`src/rtl/word_accumulator_pkg.sv`:
```
// Shared types and default sizing for the word accumulator stage.
// Width helpers keep the package defaults and module parameters consistent.
package word_accumulator_pkg;

    localparam int DEF_DATA_WIDTH = 4;
    localparam int DEF_COUNT      = 4;

    function automatic int sum_width(input int data_width, input int count);
        return data_width + $clog2(count);
    endfunction

    function automatic int cnt_width(input int count);
        return $clog2(count + 1);
    endfunction

    localparam int DEF_SUM_W = sum_width(DEF_DATA_WIDTH, DEF_COUNT);
    localparam int DEF_CNT_W = cnt_width(DEF_COUNT);

    typedef enum logic {
        ACCUM  = 1'b0,
        OUTPUT = 1'b1
    } state_t;

endpackage

```
`src/rtl/word_accumulator_add_core.sv`:
```
// Combinational ripple-carry adder: a chain of one-bit full-adder cells.
module acc_add_core
    import word_accumulator_pkg::*;
#(
    parameter int W = DEF_SUM_W
) (
    input  logic [W-1:0] a,
    input  logic [W-1:0] b,
    input  logic         ci,
    output logic [W-1:0] s,
    output logic         co
);

    logic [W:0] carry;

    assign carry[0] = ci;

    for (genvar i = 0; i < W; i++) begin : g_fa
        logic half;
        assign half       = a[i] ^ b[i];
        assign s[i]       = half ^ carry[i];
        assign carry[i+1] = (a[i] & b[i]) | (carry[i] & half);
    end

    assign co = carry[W];

endmodule

```
`src/rtl/word_accumulator.sv`:
```
// Burst accumulator: sums up to COUNT words (or until in_last) and emits
// one widened sum plus word count per burst over a vld/rd handshake.
module word_accumulator
    import word_accumulator_pkg::*;
#(
    parameter int DATA_WIDTH = DEF_DATA_WIDTH,
    parameter int COUNT      = DEF_COUNT,
    parameter int SUM_W      = sum_width(DATA_WIDTH, COUNT),
    parameter int CNT_W      = cnt_width(COUNT)
) (
    input  logic                  clk,
    input  logic                  rst,
    input  logic [DATA_WIDTH-1:0] in_data,
    input  logic                  in_last,
    input  logic                  in_vld,
    output logic                  in_rd,
    output logic [SUM_W-1:0]      out_sum,
    output logic [CNT_W-1:0]      out_cnt,
    output logic                  out_vld,
    input  logic                  out_rd
);

    state_t           state;
    logic [SUM_W-1:0] acc;
    logic [CNT_W-1:0] cnt;
    logic [SUM_W-1:0] in_ext;
    logic [SUM_W-1:0] sum;
    logic             add_co_unused;
    logic             xfer;
    logic             close;
    logic [CNT_W-1:0] cnt_next;

    assign in_ext   = {{(SUM_W-DATA_WIDTH){1'b0}}, in_data};
    assign xfer     = in_vld && in_rd;
    assign close    = in_last || (cnt == CNT_W'(COUNT - 1));
    assign cnt_next = cnt + 1'b1;

    // Carry-out is always 0: COUNT*(2^DATA_WIDTH-1) fits in SUM_W bits.
    acc_add_core #(
        .W(SUM_W)
    ) u_add (
        .a (acc),
        .b (in_ext),
        .ci(1'b0),
        .s (sum),
        .co(add_co_unused)
    );

    always_ff @(posedge clk or posedge rst) begin
        if (rst) begin
            state   <= ACCUM;
            acc     <= '0;
            cnt     <= '0;
            out_sum <= '0;
            out_cnt <= '0;
            in_rd   <= 1'b1;
            out_vld <= 1'b0;
        end else begin
            case (state)
                ACCUM: begin
                    if (xfer) begin
                        if (close) begin
                            out_sum <= sum;
                            out_cnt <= cnt_next;
                            acc     <= '0;
                            cnt     <= '0;
                            state   <= OUTPUT;
                            in_rd   <= 1'b0;
                            out_vld <= 1'b1;
                        end else begin
                            acc <= sum;
                            cnt <= cnt_next;
                        end
                    end
                end
                OUTPUT: begin
                    if (out_rd) begin
                        state   <= ACCUM;
                        in_rd   <= 1'b1;
                        out_vld <= 1'b0;
                    end
                end
            endcase
        end
    end

endmodule

```
`config.mk`:
```
export PLATFORM = ihp-sg13g2
export DESIGN_NAME = word_accumulator
export DESIGN_NICKNAME = d
export VERILOG_FILES = /design/src/rtl/word_accumulator_pkg.sv /design/src/rtl/word_accumulator_add_core.sv /design/src/rtl/word_accumulator.sv
export SDC_FILE = /design/constraint.sdc
export NUM_CORES = 1
export LEC_CHECK = 0
export BUFFER_PORTS_ARGS = -buffer_cell sg13g2_buf_2
export CAP_MARGIN = 20
export CORE_MARGIN = 22
export CORE_UTILIZATION = 40
export CTS_CLUSTER_SIZE = 4
export DETAILED_ROUTE_END_ITERATION = 10
export GPL_TIMING_DRIVEN = 0
export PLACE_DENSITY = 0.61
export SLEW_MARGIN = 20
export SYNTH_ARGS = -nofsm -noshare
export SYNTH_HDL_FRONTEND = slang
export SYNTH_SLANG_ARGS = --single-unit
export TNS_END_PERCENT = 5
```
`constraint.sdc`:
```
create_clock -name clk -period 3.4 [get_ports clk]
set_clock_uncertainty 0.15 [all_clocks]
set_input_delay 0.51 -clock clk [delete_from_list [all_inputs] [get_ports clk]]
set_output_delay 0.51 -clock clk [all_outputs]
set_load 0.005 [all_outputs]
```
Word-level counts from Yosys, hierarchy flattened
Cells that the tools add are included.
{ "classes": {"n_eq_ne": 4, "order_cmp": 0, "n_shift": 0, "n_addsub": 1, "muxes": 14, "bitwise_logic": 21, "reduce_logical": 5, "multipliers": 0, "n_div": 0} }
{ "ops": {"columns": ["op", "n"], "rows": [
  ["two-way mux 1 bit", 9],
  ["XOR 1 bit", 9],
  ["AND 1 bit", 8],
  ["two-way mux 6 bit", 1],
  ["!= test 2 bit (second input constant)", 3],
  ["one-hot mux 1 bit (2 select lines)", 3],
  ["AND reduction 3 bit", 2],
  ["adder 3 x 1 -> 3 bit (second input constant)", 1],
  ["== test 3 x 2 -> 1 bit (second input constant)", 1],
  ["two-way mux 3 bit", 1],
  ["OR 1 bit", 3],
  ["AND reduction 2 bit", 1],
  ["logical AND 1 bit", 1],
  ["logical OR 1 bit", 1],
  ["inverter 1 bit", 1]
]} }
{ "totals": {"mem_count": 0, "latchBits": 0, "rom_bits": 0, "ramBits": 0, "ff_bits": 21} }

Longest topological paths before layout
Gate-level depths: netlist of run 1.
{ "depth": {"ltp_word": 10, "depth_mapped": 8, "mapped_depth_nobuf": 5} }

By module
A second synthesis of run 1 with hierarchy kept.
{ "hier_totals": {"cells_unflattened": 119, "hier_area_um2": 2055.7} }
{ "modules_own_cells": {"columns": ["mod", "seq_area_each_um2", "n_inst", "cells_each", "area_per_inst_um2"], "rows": [
  ["word_accumulator", 1028.8, 1, 81, 1640.2],
  ["acc_add_core", 0.0, 1, 38, 415.5]
]} }

Least setup slack after synthesis of run 1
OpenSTA, ideal clock, no wires.
{ "synth_timing": {"path_type": "input to register", "startpoint": "input in_data[1]", "endpoint": "register out_sum[3]", "required_ns": 3.128, "arrival_time_ns": 1.139, "path_slack_ns": 1.989, "path_buffers": 0, "cell_stages": 5, "cell_sequence": "a22oi_1 > o21ai_1 > a21o_1 > nand4_1 > nand3_1"} }
{ "synth_via": {"elab_chain_len": 6, "word_cells_on_any_way": 7} }
{ "synth_lines": {"columns": ["element", "line", "rtl"], "rows": [
  ["from (decl)", "word_accumulator.sv:13", "input logic [DATA_WIDTH-1:0] in_data,"],
  ["XOR 1 bit", "word_accumulator_add_core.sv:20", "assign half = a[i] ^ b[i];"],
  ["AND 1 bit", "word_accumulator_add_core.sv:22", "assign carry[i+1] = (a[i] & b[i]) | (carry[i] & half);"],
  ["OR 1 bit (*)", "word_accumulator_add_core.sv:22", null],
  ["AND 1 bit (*)", "word_accumulator_add_core.sv:22", null],
  ["OR 1 bit (*)", "word_accumulator_add_core.sv:22", null],
  ["XOR 1 bit (*)", "word_accumulator_add_core.sv:21", "assign s[i] = half ^ carry[i];"],
  ["to (signal assigned)", "word_accumulator.sv:63", "out_sum <= sum;"],
  ["to (decl)", "word_accumulator.sv:17", "output logic [SUM_W-1:0] out_sum,"]
]} }
Mark *: on every way between the ends. The rest lies on a longest branch, timed or not.
A chain may end at the register's enable or synchronous reset.

Worst setup path after layout of run 1
{ "layout_timing": {"startpoint": "input in_vld", "endpoint": "register out_cnt[0]"} }
{ "layout_via": {"elab_chain_len": 2} }
{ "layout_lines": {"columns": ["element", "line", "rtl"], "rows": [
  ["from (decl)", "word_accumulator.sv:15", "input logic in_vld,"],
  ["logical AND 1 bit", "word_accumulator.sv:34", "assign xfer = in_vld && in_rd;"],
  ["AND reduction 3 bit (no line)", null, null],
  ["to (signal assigned)", "word_accumulator.sv:64", "out_cnt <= cnt_next;"],
  ["to (decl)", "word_accumulator.sv:18", "output logic [CNT_W-1:0] out_cnt,"]
]} }
No other way between the ends.

==> results.sh, run 1 <==
export IMPL_vias=1010
export IMPL_fp_dieH_um=116
export IMPL_synth_cell_type_count=25
export IMPL_status="finished clean"
export IMPL_htreeDepth=2
export IMPL_clk_pin_slew_ns=0.04
export IMPL_period_minus_slack_ns=1.51
export IMPL_post_dp_cell_area_um2=2320
export IMPL_cp_start_kind="primary input"
export IMPL_area_delta_synth_final_pct=14.9
export IMPL_hp_class="reg -> reg"
export IMPL_clk_latency_ns=0.19
export IMPL_root_buffer="buf_4"
export IMPL_p_clk_share_pct=13.0
export IMPL_power_internal_uw=655
export IMPL_ys_warn_count=1
export IMPL_reg2reg_to="out_cnt[0]$_DFFE_PP0P_"
export IMPL_n_antenna_cell=0
export IMPL_slowest_delay_ns=0.17
export IMPL_grtUsageTotal_pct=4.05
export IMPL_stdcell_count=166
export IMPL_dr_first_iter_drc_count=48
export IMPL_startpoint="in_vld"
export IMPL_synth_main_ff_cell="dfrbpq_1"
export IMPL_seqPwrFrac_pct=57.6
export IMPL_setup_viol=0
export IMPL_swShare_pct=26.6
export IMPL_io_buffer_count=19
export IMPL_cp_data_arrival_time_ns=1.42
export IMPL_endpoint="out_cnt[0]$_DFFE_PP0P_"
export IMPL_rows=18
export IMPL_grt_metal3_usage_pct=6.61
export IMPL_avgSynthCellArea_um2=15.9
export IMPL_powerDensity_nw_per_um2=370
export IMPL_final_setup_tns_ns=0
export IMPL_n_tap_cell=0
export IMPL_rsz0062_at_grt="false"
export IMPL_hpwlAfterDp_mm=2.90
export IMPL_slew_violations=0
export IMPL_clockBufferDepth=2
export IMPL_hold_buffers=0
export IMPL_drv_fanout=0
export IMPL_tightest_slew_ns=0.292
export IMPL_numCtsBuffers=5
export IMPL_ir_worst_vdd_mv=1.47
export IMPL_viasPerCell=6.08
export IMPL_netlist_area_um2=2100
export IMPL_drc_errors=0
export IMPL_wl_metal3_mm=1.75
export IMPL_grt_overflow=0
export IMPL_grt_pass1_vias=992
export IMPL_fin_area_um2=2410
export IMPL_max_cap_violations=0
export IMPL_drive_gt1_share_pct=18.1
export IMPL_path_class="in -> reg"
export IMPL_rr_worst_depth=9
export IMPL_fin_crit_sh_pct=44.4
export IMPL_crit_path_end_kind="flop"
export IMPL_worstPathCellList="buf_2 > nand3_1 > buf_1 > nand2b_1 > buf_2 > buf_4 > buf_1 > nand2_1 > o21ai_1"
export IMPL_power_leakage_uw=0.169
export IMPL_num_io_pins=20
export IMPL_start_util_pct=42.9
export IMPL_grt_first_pass_wirelength_mm=5.95
export IMPL_busiest_layer="Metal2"
export IMPL_p_switching_uw=238
export IMPL_ant_nets=0
export IMPL_cts_resized=0
export IMPL_p_comb_share_pct=29.4
export IMPL_fmax_mhz=662
export IMPL_slew_headroom_pct=88.4
export IMPL_mostFrequentLayoutCells="buf_2, dfrbpq_1, nand2_1"
export IMPL_grt_antenna_before_repair=0
export IMPL_wl_metal4_um=34
export IMPL_final_core_util_pct=49.3
export IMPL_ys_seq_area_share_pct=49.0
export IMPL_grtUsagemetal2_pct=10.0
export IMPL_rrSetupSlack_ns=2.02
export IMPL_wl_mm=3.79
export IMPL_syn_nets=141
export IMPL_cp_slowest_cell="buf_1"
export IMPL_cp_required_ns=3.31
export IMPL_crit_fanout=8
export IMPL_r2r_start="in_rd$_DFFE_PP1P_"
export IMPL_yosys_register_bits=21
export IMPL_gp_congestion=0.527
export IMPL_cts_sinks=21
export IMPL_die_area_um2=13600
export IMPL_metal4_usage_pct=0
export IMPL_postCtsSetupBuffers=0
export IMPL_core_um2=4900
export IMPL_final_hold_viol_count=0
export IMPL_dp_cells=158
export IMPL_syn_inst=132
export IMPL_power_uw=893
export IMPL_dr_pass1_iters=4
export IMPL_cts_tree="done"
export IMPL_drt_wirelength_per_cell_um=22.8
export IMPL_nets=174
export IMPL_grt_max_degree=9
export IMPL_die_w_um=116
export IMPL_metal2_length_mm=2.00
## worst max-delay path, delay by kind of cell
family	cells	cell delay (ns)
simple gates	3	0.23
compound gates	1	0.04
buf+inv	5	0.64
## layout make-up
class                   instances  area [µm²]
clock buffers                   5        72.6
clock inverters                 3        16.3
multi-input cells              99         976
repair buffers                 26         223
fillers                       282        2490
plain buffers                   7        68.9
inverters                       5        27.2
flip-flops and latches         21        1030
## registers in the layout, indices dropped and copies added, names as in the netlist
name	flops
cnt	3
out_sum	6
acc	6
in_rd	1
out_cnt	3
state	1
out_vld	1
## synthesized netlist by cell type, types with 2 or more instances
cell type / instances / area, µm²
a21o_1: 9 / 114
nor3_1: 7 / 63.5
and2_1: 2 / 18.1
buf_4: 2 / 29.0
dfrbpq_1: 21 / 1030
nor4_1: 2 / 21.8
a21oi_1: 3 / 27.2
o21ai_1: 18 / 163
or2_1: 2 / 18.1
nand2_1: 19 / 138
nand2b_1: 4 / 36.3
buf_2: 2 / 18.1
nor2_1: 7 / 50.8
and3_1: 2 / 25.4
nand4_1: 4 / 43.5
buf_1: 3 / 21.8
nand3_1: 7 / 63.5
inv_1: 5 / 27.2
xor2_1: 5 / 72.6
xnor2_1: 3 / 43.5
## power by group through the flow
stage	Sequential [µW]	Combinational (µW)	Clock [µW]
detailed placement	521	266	0
finish	515	262	116
global placement	517	256	0
CTS	515	268	120
floorplan	513	173	0
global route	524	297	133
## through the flow
step,hold slack [ns],setup WS (ns)
2_1_floorplan,0.120,1.99
3_3_place_gp,0.120,1.78
3_5_place_dp,0.127,1.67
4_1_cts,0.140,1.87
5_1_grt,0.156,1.81
6_report,0.133,1.89
## metal layers
metal	vias to the layer above	part of all wire [%]
Metal3	8	46
Metal1	542	-
Metal4	0	0.90
Metal2	460	53
Metal5	-	0
## cell families (layout without fill, tap and decap cells)
group           after synthesis  in the layout  synth area share (%)
simple gates                 59             59                  25.0
compound gates               31             31                  15.0
flops                        21             21                  49.0
buf+inv                      12             46                  4.58
xor+xnor                      8              8                  5.53
mux                           1              1                 0.864
## worst min path at each step
stage                             end  slack (ns)              startpoint  depth (start not counted)
3_3_place_gp   out_cnt[2]$_DFFE_PP0P_        0.12  out_cnt[2]$_DFFE_PP0P_                          2
2_1_floorplan  out_sum[0]$_DFFE_PP0P_        0.12  out_sum[0]$_DFFE_PP0P_                          2
3_5_place_dp   out_sum[0]$_DFFE_PP0P_        0.13  out_sum[0]$_DFFE_PP0P_                          2
4_1_cts        out_cnt[1]$_DFFE_PP0P_        0.14  out_cnt[1]$_DFFE_PP0P_                          2
6_report       out_cnt[1]$_DFFE_PP0P_        0.13  out_cnt[1]$_DFFE_PP0P_                          2
5_1_grt        out_sum[0]$_DFFE_PP0P_        0.16  out_sum[0]$_DFFE_PP0P_                          2
(Power assumes the default switching activity.)
==> inputs of run 2 (changes only) <==
PLACE_DENSITY = 0.64   (was 0.61)
clock period = 1.3 ns   (was 3.4 ns; I/O delays follow)
==> run 2 against run 1 <==
  * Combinational power rose to 2.8 times the previous value
  * Clock power rose to 2.6 times the previous value
  * First-iteration DRC count fell by 17%
  * Clock-buffer cell count did not move
  * Flip-flop and latch count did not move
  * Sequential power rose to 2.6 times the previous value
==> results.sh, run 2 (synthesized netlist as in run 1, its figures left out) <==
export IMPL_vias=997
export IMPL_grt_pass1_vias=1014
export IMPL_multi_input_area_um2=985
export IMPL_rows=18
export IMPL_drv_fanout=0
export IMPL_start_util_pct=42.9
export IMPL_reg_largest_list="acc (6), out_sum (6)"
export IMPL_ant_nets=0
export IMPL_area_delta_synth_final_pct=17.3
export IMPL_layout_commonest_cell="buf_2"
export IMPL_grt_overflow=0
export IMPL_hold_buffers=0
export IMPL_cp_required_ns=1.23
export IMPL_drive_gt1_share_pct=22.6
export IMPL_clk_pin_slew_ns=0.04
export IMPL_cp_start_kind="flop"
export IMPL_die_area_um2=13600
export IMPL_viasPerCell=5.93
export IMPL_crit_fanout=8
export IMPL_status="finished clean"
export IMPL_cp_data_arrival_time_ns=1.18
export IMPL_rsz0062_at_grt="true"
export IMPL_grtUsageTotal_pct=4.19
export IMPL_dp_cells=158
export IMPL_slew_headroom_pct=91.3
export IMPL_ir_worst_vdd_mv=3.01
export IMPL_fin_area_um2=2460
export IMPL_power_leakage_uw=0.161
export IMPL_path_class="reg -> reg"
export IMPL_dr_pass1_iters=4
export IMPL_fill_cells=305
export IMPL_setup_ws_ns=0.0543
export IMPL_htreeDepth=2
export IMPL_final_seq_area_um2=1030
export IMPL_cts_tree="done"
export IMPL_period_minus_slack_ns=1.25
export IMPL_setup_viol=0
export IMPL_tightest_slew_ns=0.218
export IMPL_slew_violations=0
export IMPL_stdcell_count=168
export IMPL_fin_crit_sh_pct=95.8
export IMPL_final_setup_tns_ns=0
export IMPL_dp_slack_ns=-0.0686
export IMPL_hpwlAfterDp_mm=2.99
export IMPL_die_w_um=116
export IMPL_fmax_mhz=803
export IMPL_fp_dieH_um=116
export IMPL_cts_sinks=21
export IMPL_drt_wirelength_per_cell_um=23.1
export IMPL_dr_first_iter_drc_count=40
export IMPL_root_buffer="buf_4"
export IMPL_post_dp_cell_area_um2=2320
export IMPL_crit_path_end_kind="flop"
export IMPL_grt_first_pass_wirelength_mm=6.26
export IMPL_nets=176
export IMPL_grt_max_degree=9
export IMPL_io_buffer_count=19
export IMPL_clockBufferDepth=2
export IMPL_clk_latency_ns=0.19
export IMPL_powerDensity_nw_per_um2=964
export IMPL_final_hold_viol_count=0
export IMPL_gp_congestion=0.514
export IMPL_drc_errors=0
export IMPL_numCtsBuffers=5
export IMPL_hp_class="in -> reg"
export IMPL_wl_mm=3.88
export IMPL_grt_antenna_before_repair=0
export IMPL_n_antenna_cell=0
export IMPL_n_tap_cell=0
export IMPL_max_cap_violations=0
export IMPL_num_io_pins=20
export IMPL_core_um2=4900
export IMPL_mostFrequentLayoutCells="buf_2, dfrbpq_1, nand2_1"
==> run 2: cell count changes in the layout (fill, tap and decap cells not counted) <==
cell      previous run  this run
nor2_2               0         1
dfrbpq_2             0         1
nand2b_2             0         1
nand2b_1             4         3
dfrbpq_1            21        20
buf_1               10         7
buf_4                7        10
nor2_1               7         6
buf_2               21        23
==> run 2: worst paths after layout <==
check | from | depth (start not counted) | endpoint | slack, ns
setup / recovery | acc[3]$_DFFE_PP0P_ | 7 | acc[5]$_DFFE_PP0P_ | 0.05
hold / removal | out_rd | 2 | state$_DFF_PP0_ | 0.0007
setup reg to reg | acc[3]$_DFFE_PP0P_ | 7 | acc[5]$_DFFE_PP0P_ | 0.05
hold reg to reg | out_sum[2]$_DFFE_PP0P_ | 2 | out_sum[2]$_DFFE_PP0P_ | 0.14
max in group asynchronous | rst | 5 | out_sum[0]$_DFFE_PP0P_ | 0.18
min in group asynchronous | rst | 3 | acc[2]$_DFFE_PP0P_ | 0.28
==> run 2: area by class of cell <==
class / instances / area share, %
sequential: 21 / 41.8
multi-input combinational: 99 / 40.0
timing repair buffer: 28 / 10.4
buffer: 7 / 3.09
clock buffer: 5 / 2.95
inverter: 5 / 1.10
clock inverter: 3 / 0.663
==> run 2: report_power, final <==
part           total [µW]  switching, µW  internal, µW
registers            1350            115          1240
clock network         303            154           149
logic                 721            366           354
total                2380            635          1740
==> run 2: timing repair <==
action / in CTS / in global routing
endpoints found under the setup margin: 8 / 13
setup buffers: 0 / 2
gates resized for setup: 5 / 5
pin swaps: 0 / 1
==> run 2: metal layers <==
metal	wire length [µm]	global-route usage (%)
Metal2	2000	10.5
Metal3	1800	6.74
Metal4	82	0
Metal5	0	0
==> run 2: critical path, cell delays in order, from the launching register on <==
cell and delay [ns]:
dfrbpq_1 0.18, buf_2 0.07, buf_1 0.14, nand2_1 0.10, nor4_1 0.17, nor4_2 0.10
a21o_1 0.13, a21o_1 0.11
==> run 2: per-stage QoR <==
step                hold WS (ns)  power [µW]  util [%]
floorplan                  0.119        1790         -
global placement           0.121        2010      46.4
detailed placement         0.128        2060      47.4
CTS                      0.00146        2370      49.6
global route             0.00259        2520      50.3
finish                  0.000748        2380      50.3
==> inputs of run 3 (changes only) <==
PLACE_DENSITY = 0.74   (was 0.64)
==> run 3 against run 2 <==
  * Setup slack got worse by 0.016 ns
  * Sequential power barely moved
  * Cell area rose by 0.52%
  * Register-to-register slack got worse by 0.02 ns
  * Global-route usage fell by 0.15 points
  * Utilization rose by 0.26 points
  * Total power rose by 0.34%
  * Critical path type unchanged
  * Critical endpoint is now out_sum[4]$_DFFE_PP0P_
==> results.sh, run 3 (synthesized netlist as in run 1, its figures left out) <==
export IMPL_n_tap_cell=0
export IMPL_cp_slowest_cell="dfrbpq_1"
export IMPL_fp_dieH_um=116
export IMPL_crit_path_end_kind="flop"
export IMPL_final_core_util_pct=50.6
export IMPL_clk_pin_slew_ns=0.04
export IMPL_period_minus_slack_ns=1.26
export IMPL_startpoint="cnt[0]$_DFFE_PP0P_"
export IMPL_fin_crit_sh_pct=97.1
export IMPL_stdcell_count=170
export IMPL_cp_required_ns=1.22
export IMPL_grt_max_degree=9
export IMPL_dp_slack_ns=-0.0796
export IMPL_cts_sinks=21
export IMPL_die_w_um=116
export IMPL_mostFrequentLayoutCells="buf_2, nand2_1, dfrbpq_1"
export IMPL_hp_class="in -> reg"
export IMPL_worst_path_buf_inv=2
export IMPL_hold_path_end="acc[0]$_DFFE_PP0P_"
export IMPL_dp_cells=158
export IMPL_drc_errors=0
export IMPL_reg2reg_to="out_sum[4]$_DFFE_PP0P_"
export IMPL_drt_wirelength_per_cell_um=22.7
export IMPL_ir_worst_vdd_mv=7.17
export IMPL_start_util_pct=42.9
export IMPL_worstPathCellList="buf_4 > nand3b_1 > nor2b_2 > buf_2 > nor2_2 > nand4_1 > nand3_1"
export IMPL_nets=178
export IMPL_area_delta_synth_final_pct=17.9
export IMPL_numCtsBuffers=5
export IMPL_tightest_slew_ns=0.220
export IMPL_r2r_start="cnt[0]$_DFFE_PP0P_"
export IMPL_hpwlAfterDp_mm=2.93
export IMPL_n_antenna_cell=0
export IMPL_viasPerCell=6.06
export IMPL_wl_mm=3.87
export IMPL_powerDensity_nw_per_um2=963
export IMPL_final_hold_viol_count=0
export IMPL_hp_start="in_data[0]"
export IMPL_setup_viol=0
export IMPL_crit_fanout=8
export IMPL_rows=18
export IMPL_power_leakage_uw=0.162
export IMPL_final_seq_area_um2=1030
export IMPL_ant_nets=0
export IMPL_clockBufferDepth=2
export IMPL_dr_first_iter_drc_count=41
export IMPL_status="finished clean"
export IMPL_root_buffer="buf_4"
export IMPL_fill_cells=297
export IMPL_cp_start_kind="flop"
export IMPL_rsz0062_at_grt="true"
export IMPL_grt_first_pass_wirelength_mm=6.18
export IMPL_io_buffer_count=19
export IMPL_slew_headroom_pct=91.2
export IMPL_vias=1031
export IMPL_layout_commonest_cell="buf_2"
export IMPL_multi_input_area_um2=985
export IMPL_max_cap_violations=0
export IMPL_rrSetupSlack_ns=0.04
export IMPL_fmax_mhz=792
export IMPL_rr_worst_depth=7
export IMPL_grt_antenna_before_repair=0
export IMPL_cts_tree="done"
export IMPL_drv_fanout=0
export IMPL_drive_gt1_share_pct=22.4
export IMPL_setup_ws_ns=0.0380
export IMPL_power_uw=2380
export IMPL_htreeDepth=2
export IMPL_slew_violations=0
export IMPL_grtUsageTotal_pct=4.04
export IMPL_core_um2=4900
export IMPL_cp_data_arrival_time_ns=1.18
export IMPL_slowest_delay_ns=0.18
export IMPL_num_io_pins=20
export IMPL_gp_congestion=0.515
export IMPL_clk_latency_ns=0.19
export IMPL_grt_overflow=0
export IMPL_die_area_um2=13600
export IMPL_min_path_cells=3
export IMPL_dr_pass1_iters=4
export IMPL_crit_family="simple AND/OR/NAND/NOR gates"
export IMPL_path_class="reg -> reg"
export IMPL_grt_pass1_vias=1026
export IMPL_reg_largest_list="acc (6), out_sum (6)"
run 3: changes by cell type in the layout (fill, tap and decap cells not counted), sizes merged:
cell         before  now
buf              40   41
dlygate4sd3       0    1
run 3: area by class of cell:
type | instances | share of cell area [%]
repair buffers | 31 | 11.1
clock inverters | 3 | 0.659
clock buffers | 5 | 2.93
flip-flops and latches | 21 | 41.7
inverters | 5 | 1.10
multi-input cells | 99 | 39.8
plain buffers | 6 | 2.71
run 3: how the worst max path moves through the flow:
stage | endpoint | slack, ns | cells past startpoint
finish | out_sum[4]$_DFFE_PP0P_ | 0.04 | 7
global route | out_sum[4]$_DFFE_PP0P_ | -0.03 | 7
detailed placement | out_cnt[0]$_DFFE_PP0P_ | -0.08 | 9
global placement | out_sum[3]$_DFFE_PP0P_ | 0.02 | 6
floorplan | out_sum[3]$_DFFE_PP0P_ | 0.17 | 5
CTS | acc[3]$_DFFE_PP0P_ | -0.008 | 5
run 3: layer usage:
layer   vias to the layer above  track usage, %  wire length (µm)
Metal1                      546               -                 -
Metal2                      457            9.88              1950
Metal3                       28            6.51              1770
Metal4                        0           0.208               149
Metal5                        -               0                 0
run 3: where the power goes:
group,switching (µW),total [µW],internal [µW]
registers,115,1350,1240
clock network,151,300,149
logic,375,729,354
total,641,2380,1740
run 3: stage by stage:
stage,cell area (µm²),setup TNS (ns),hold WS (ns)
global route,2480,-0.0305,0.0913
finish,2480,0,0.0771
detailed placement,2320,-0.416,0.126
CTS,2450,-0.00843,0.0777
global placement,2270,0,0.124
floorplan,2100,0,0.119
run 3: timing repair:
action                                  4_1_cts  5_1_grt
endpoints found under the setup margin        9       13
pin swaps                                     2        1
setup buffers                                 3        1
hold endpoints to repair                      1        0
hold buffers                                  1        0
gates resized for setup                       3        5
run 3: worst register-to-register path, stage delays in order, from the launching register on:
cell and delay, ns:
dfrbpq_1 0.18, buf_4 0.11, nand3b_1 0.13, nor2b_2 0.13
buf_2 0.13, nor2_2 0.12, nand4_1 0.14, nand3_1 0.06
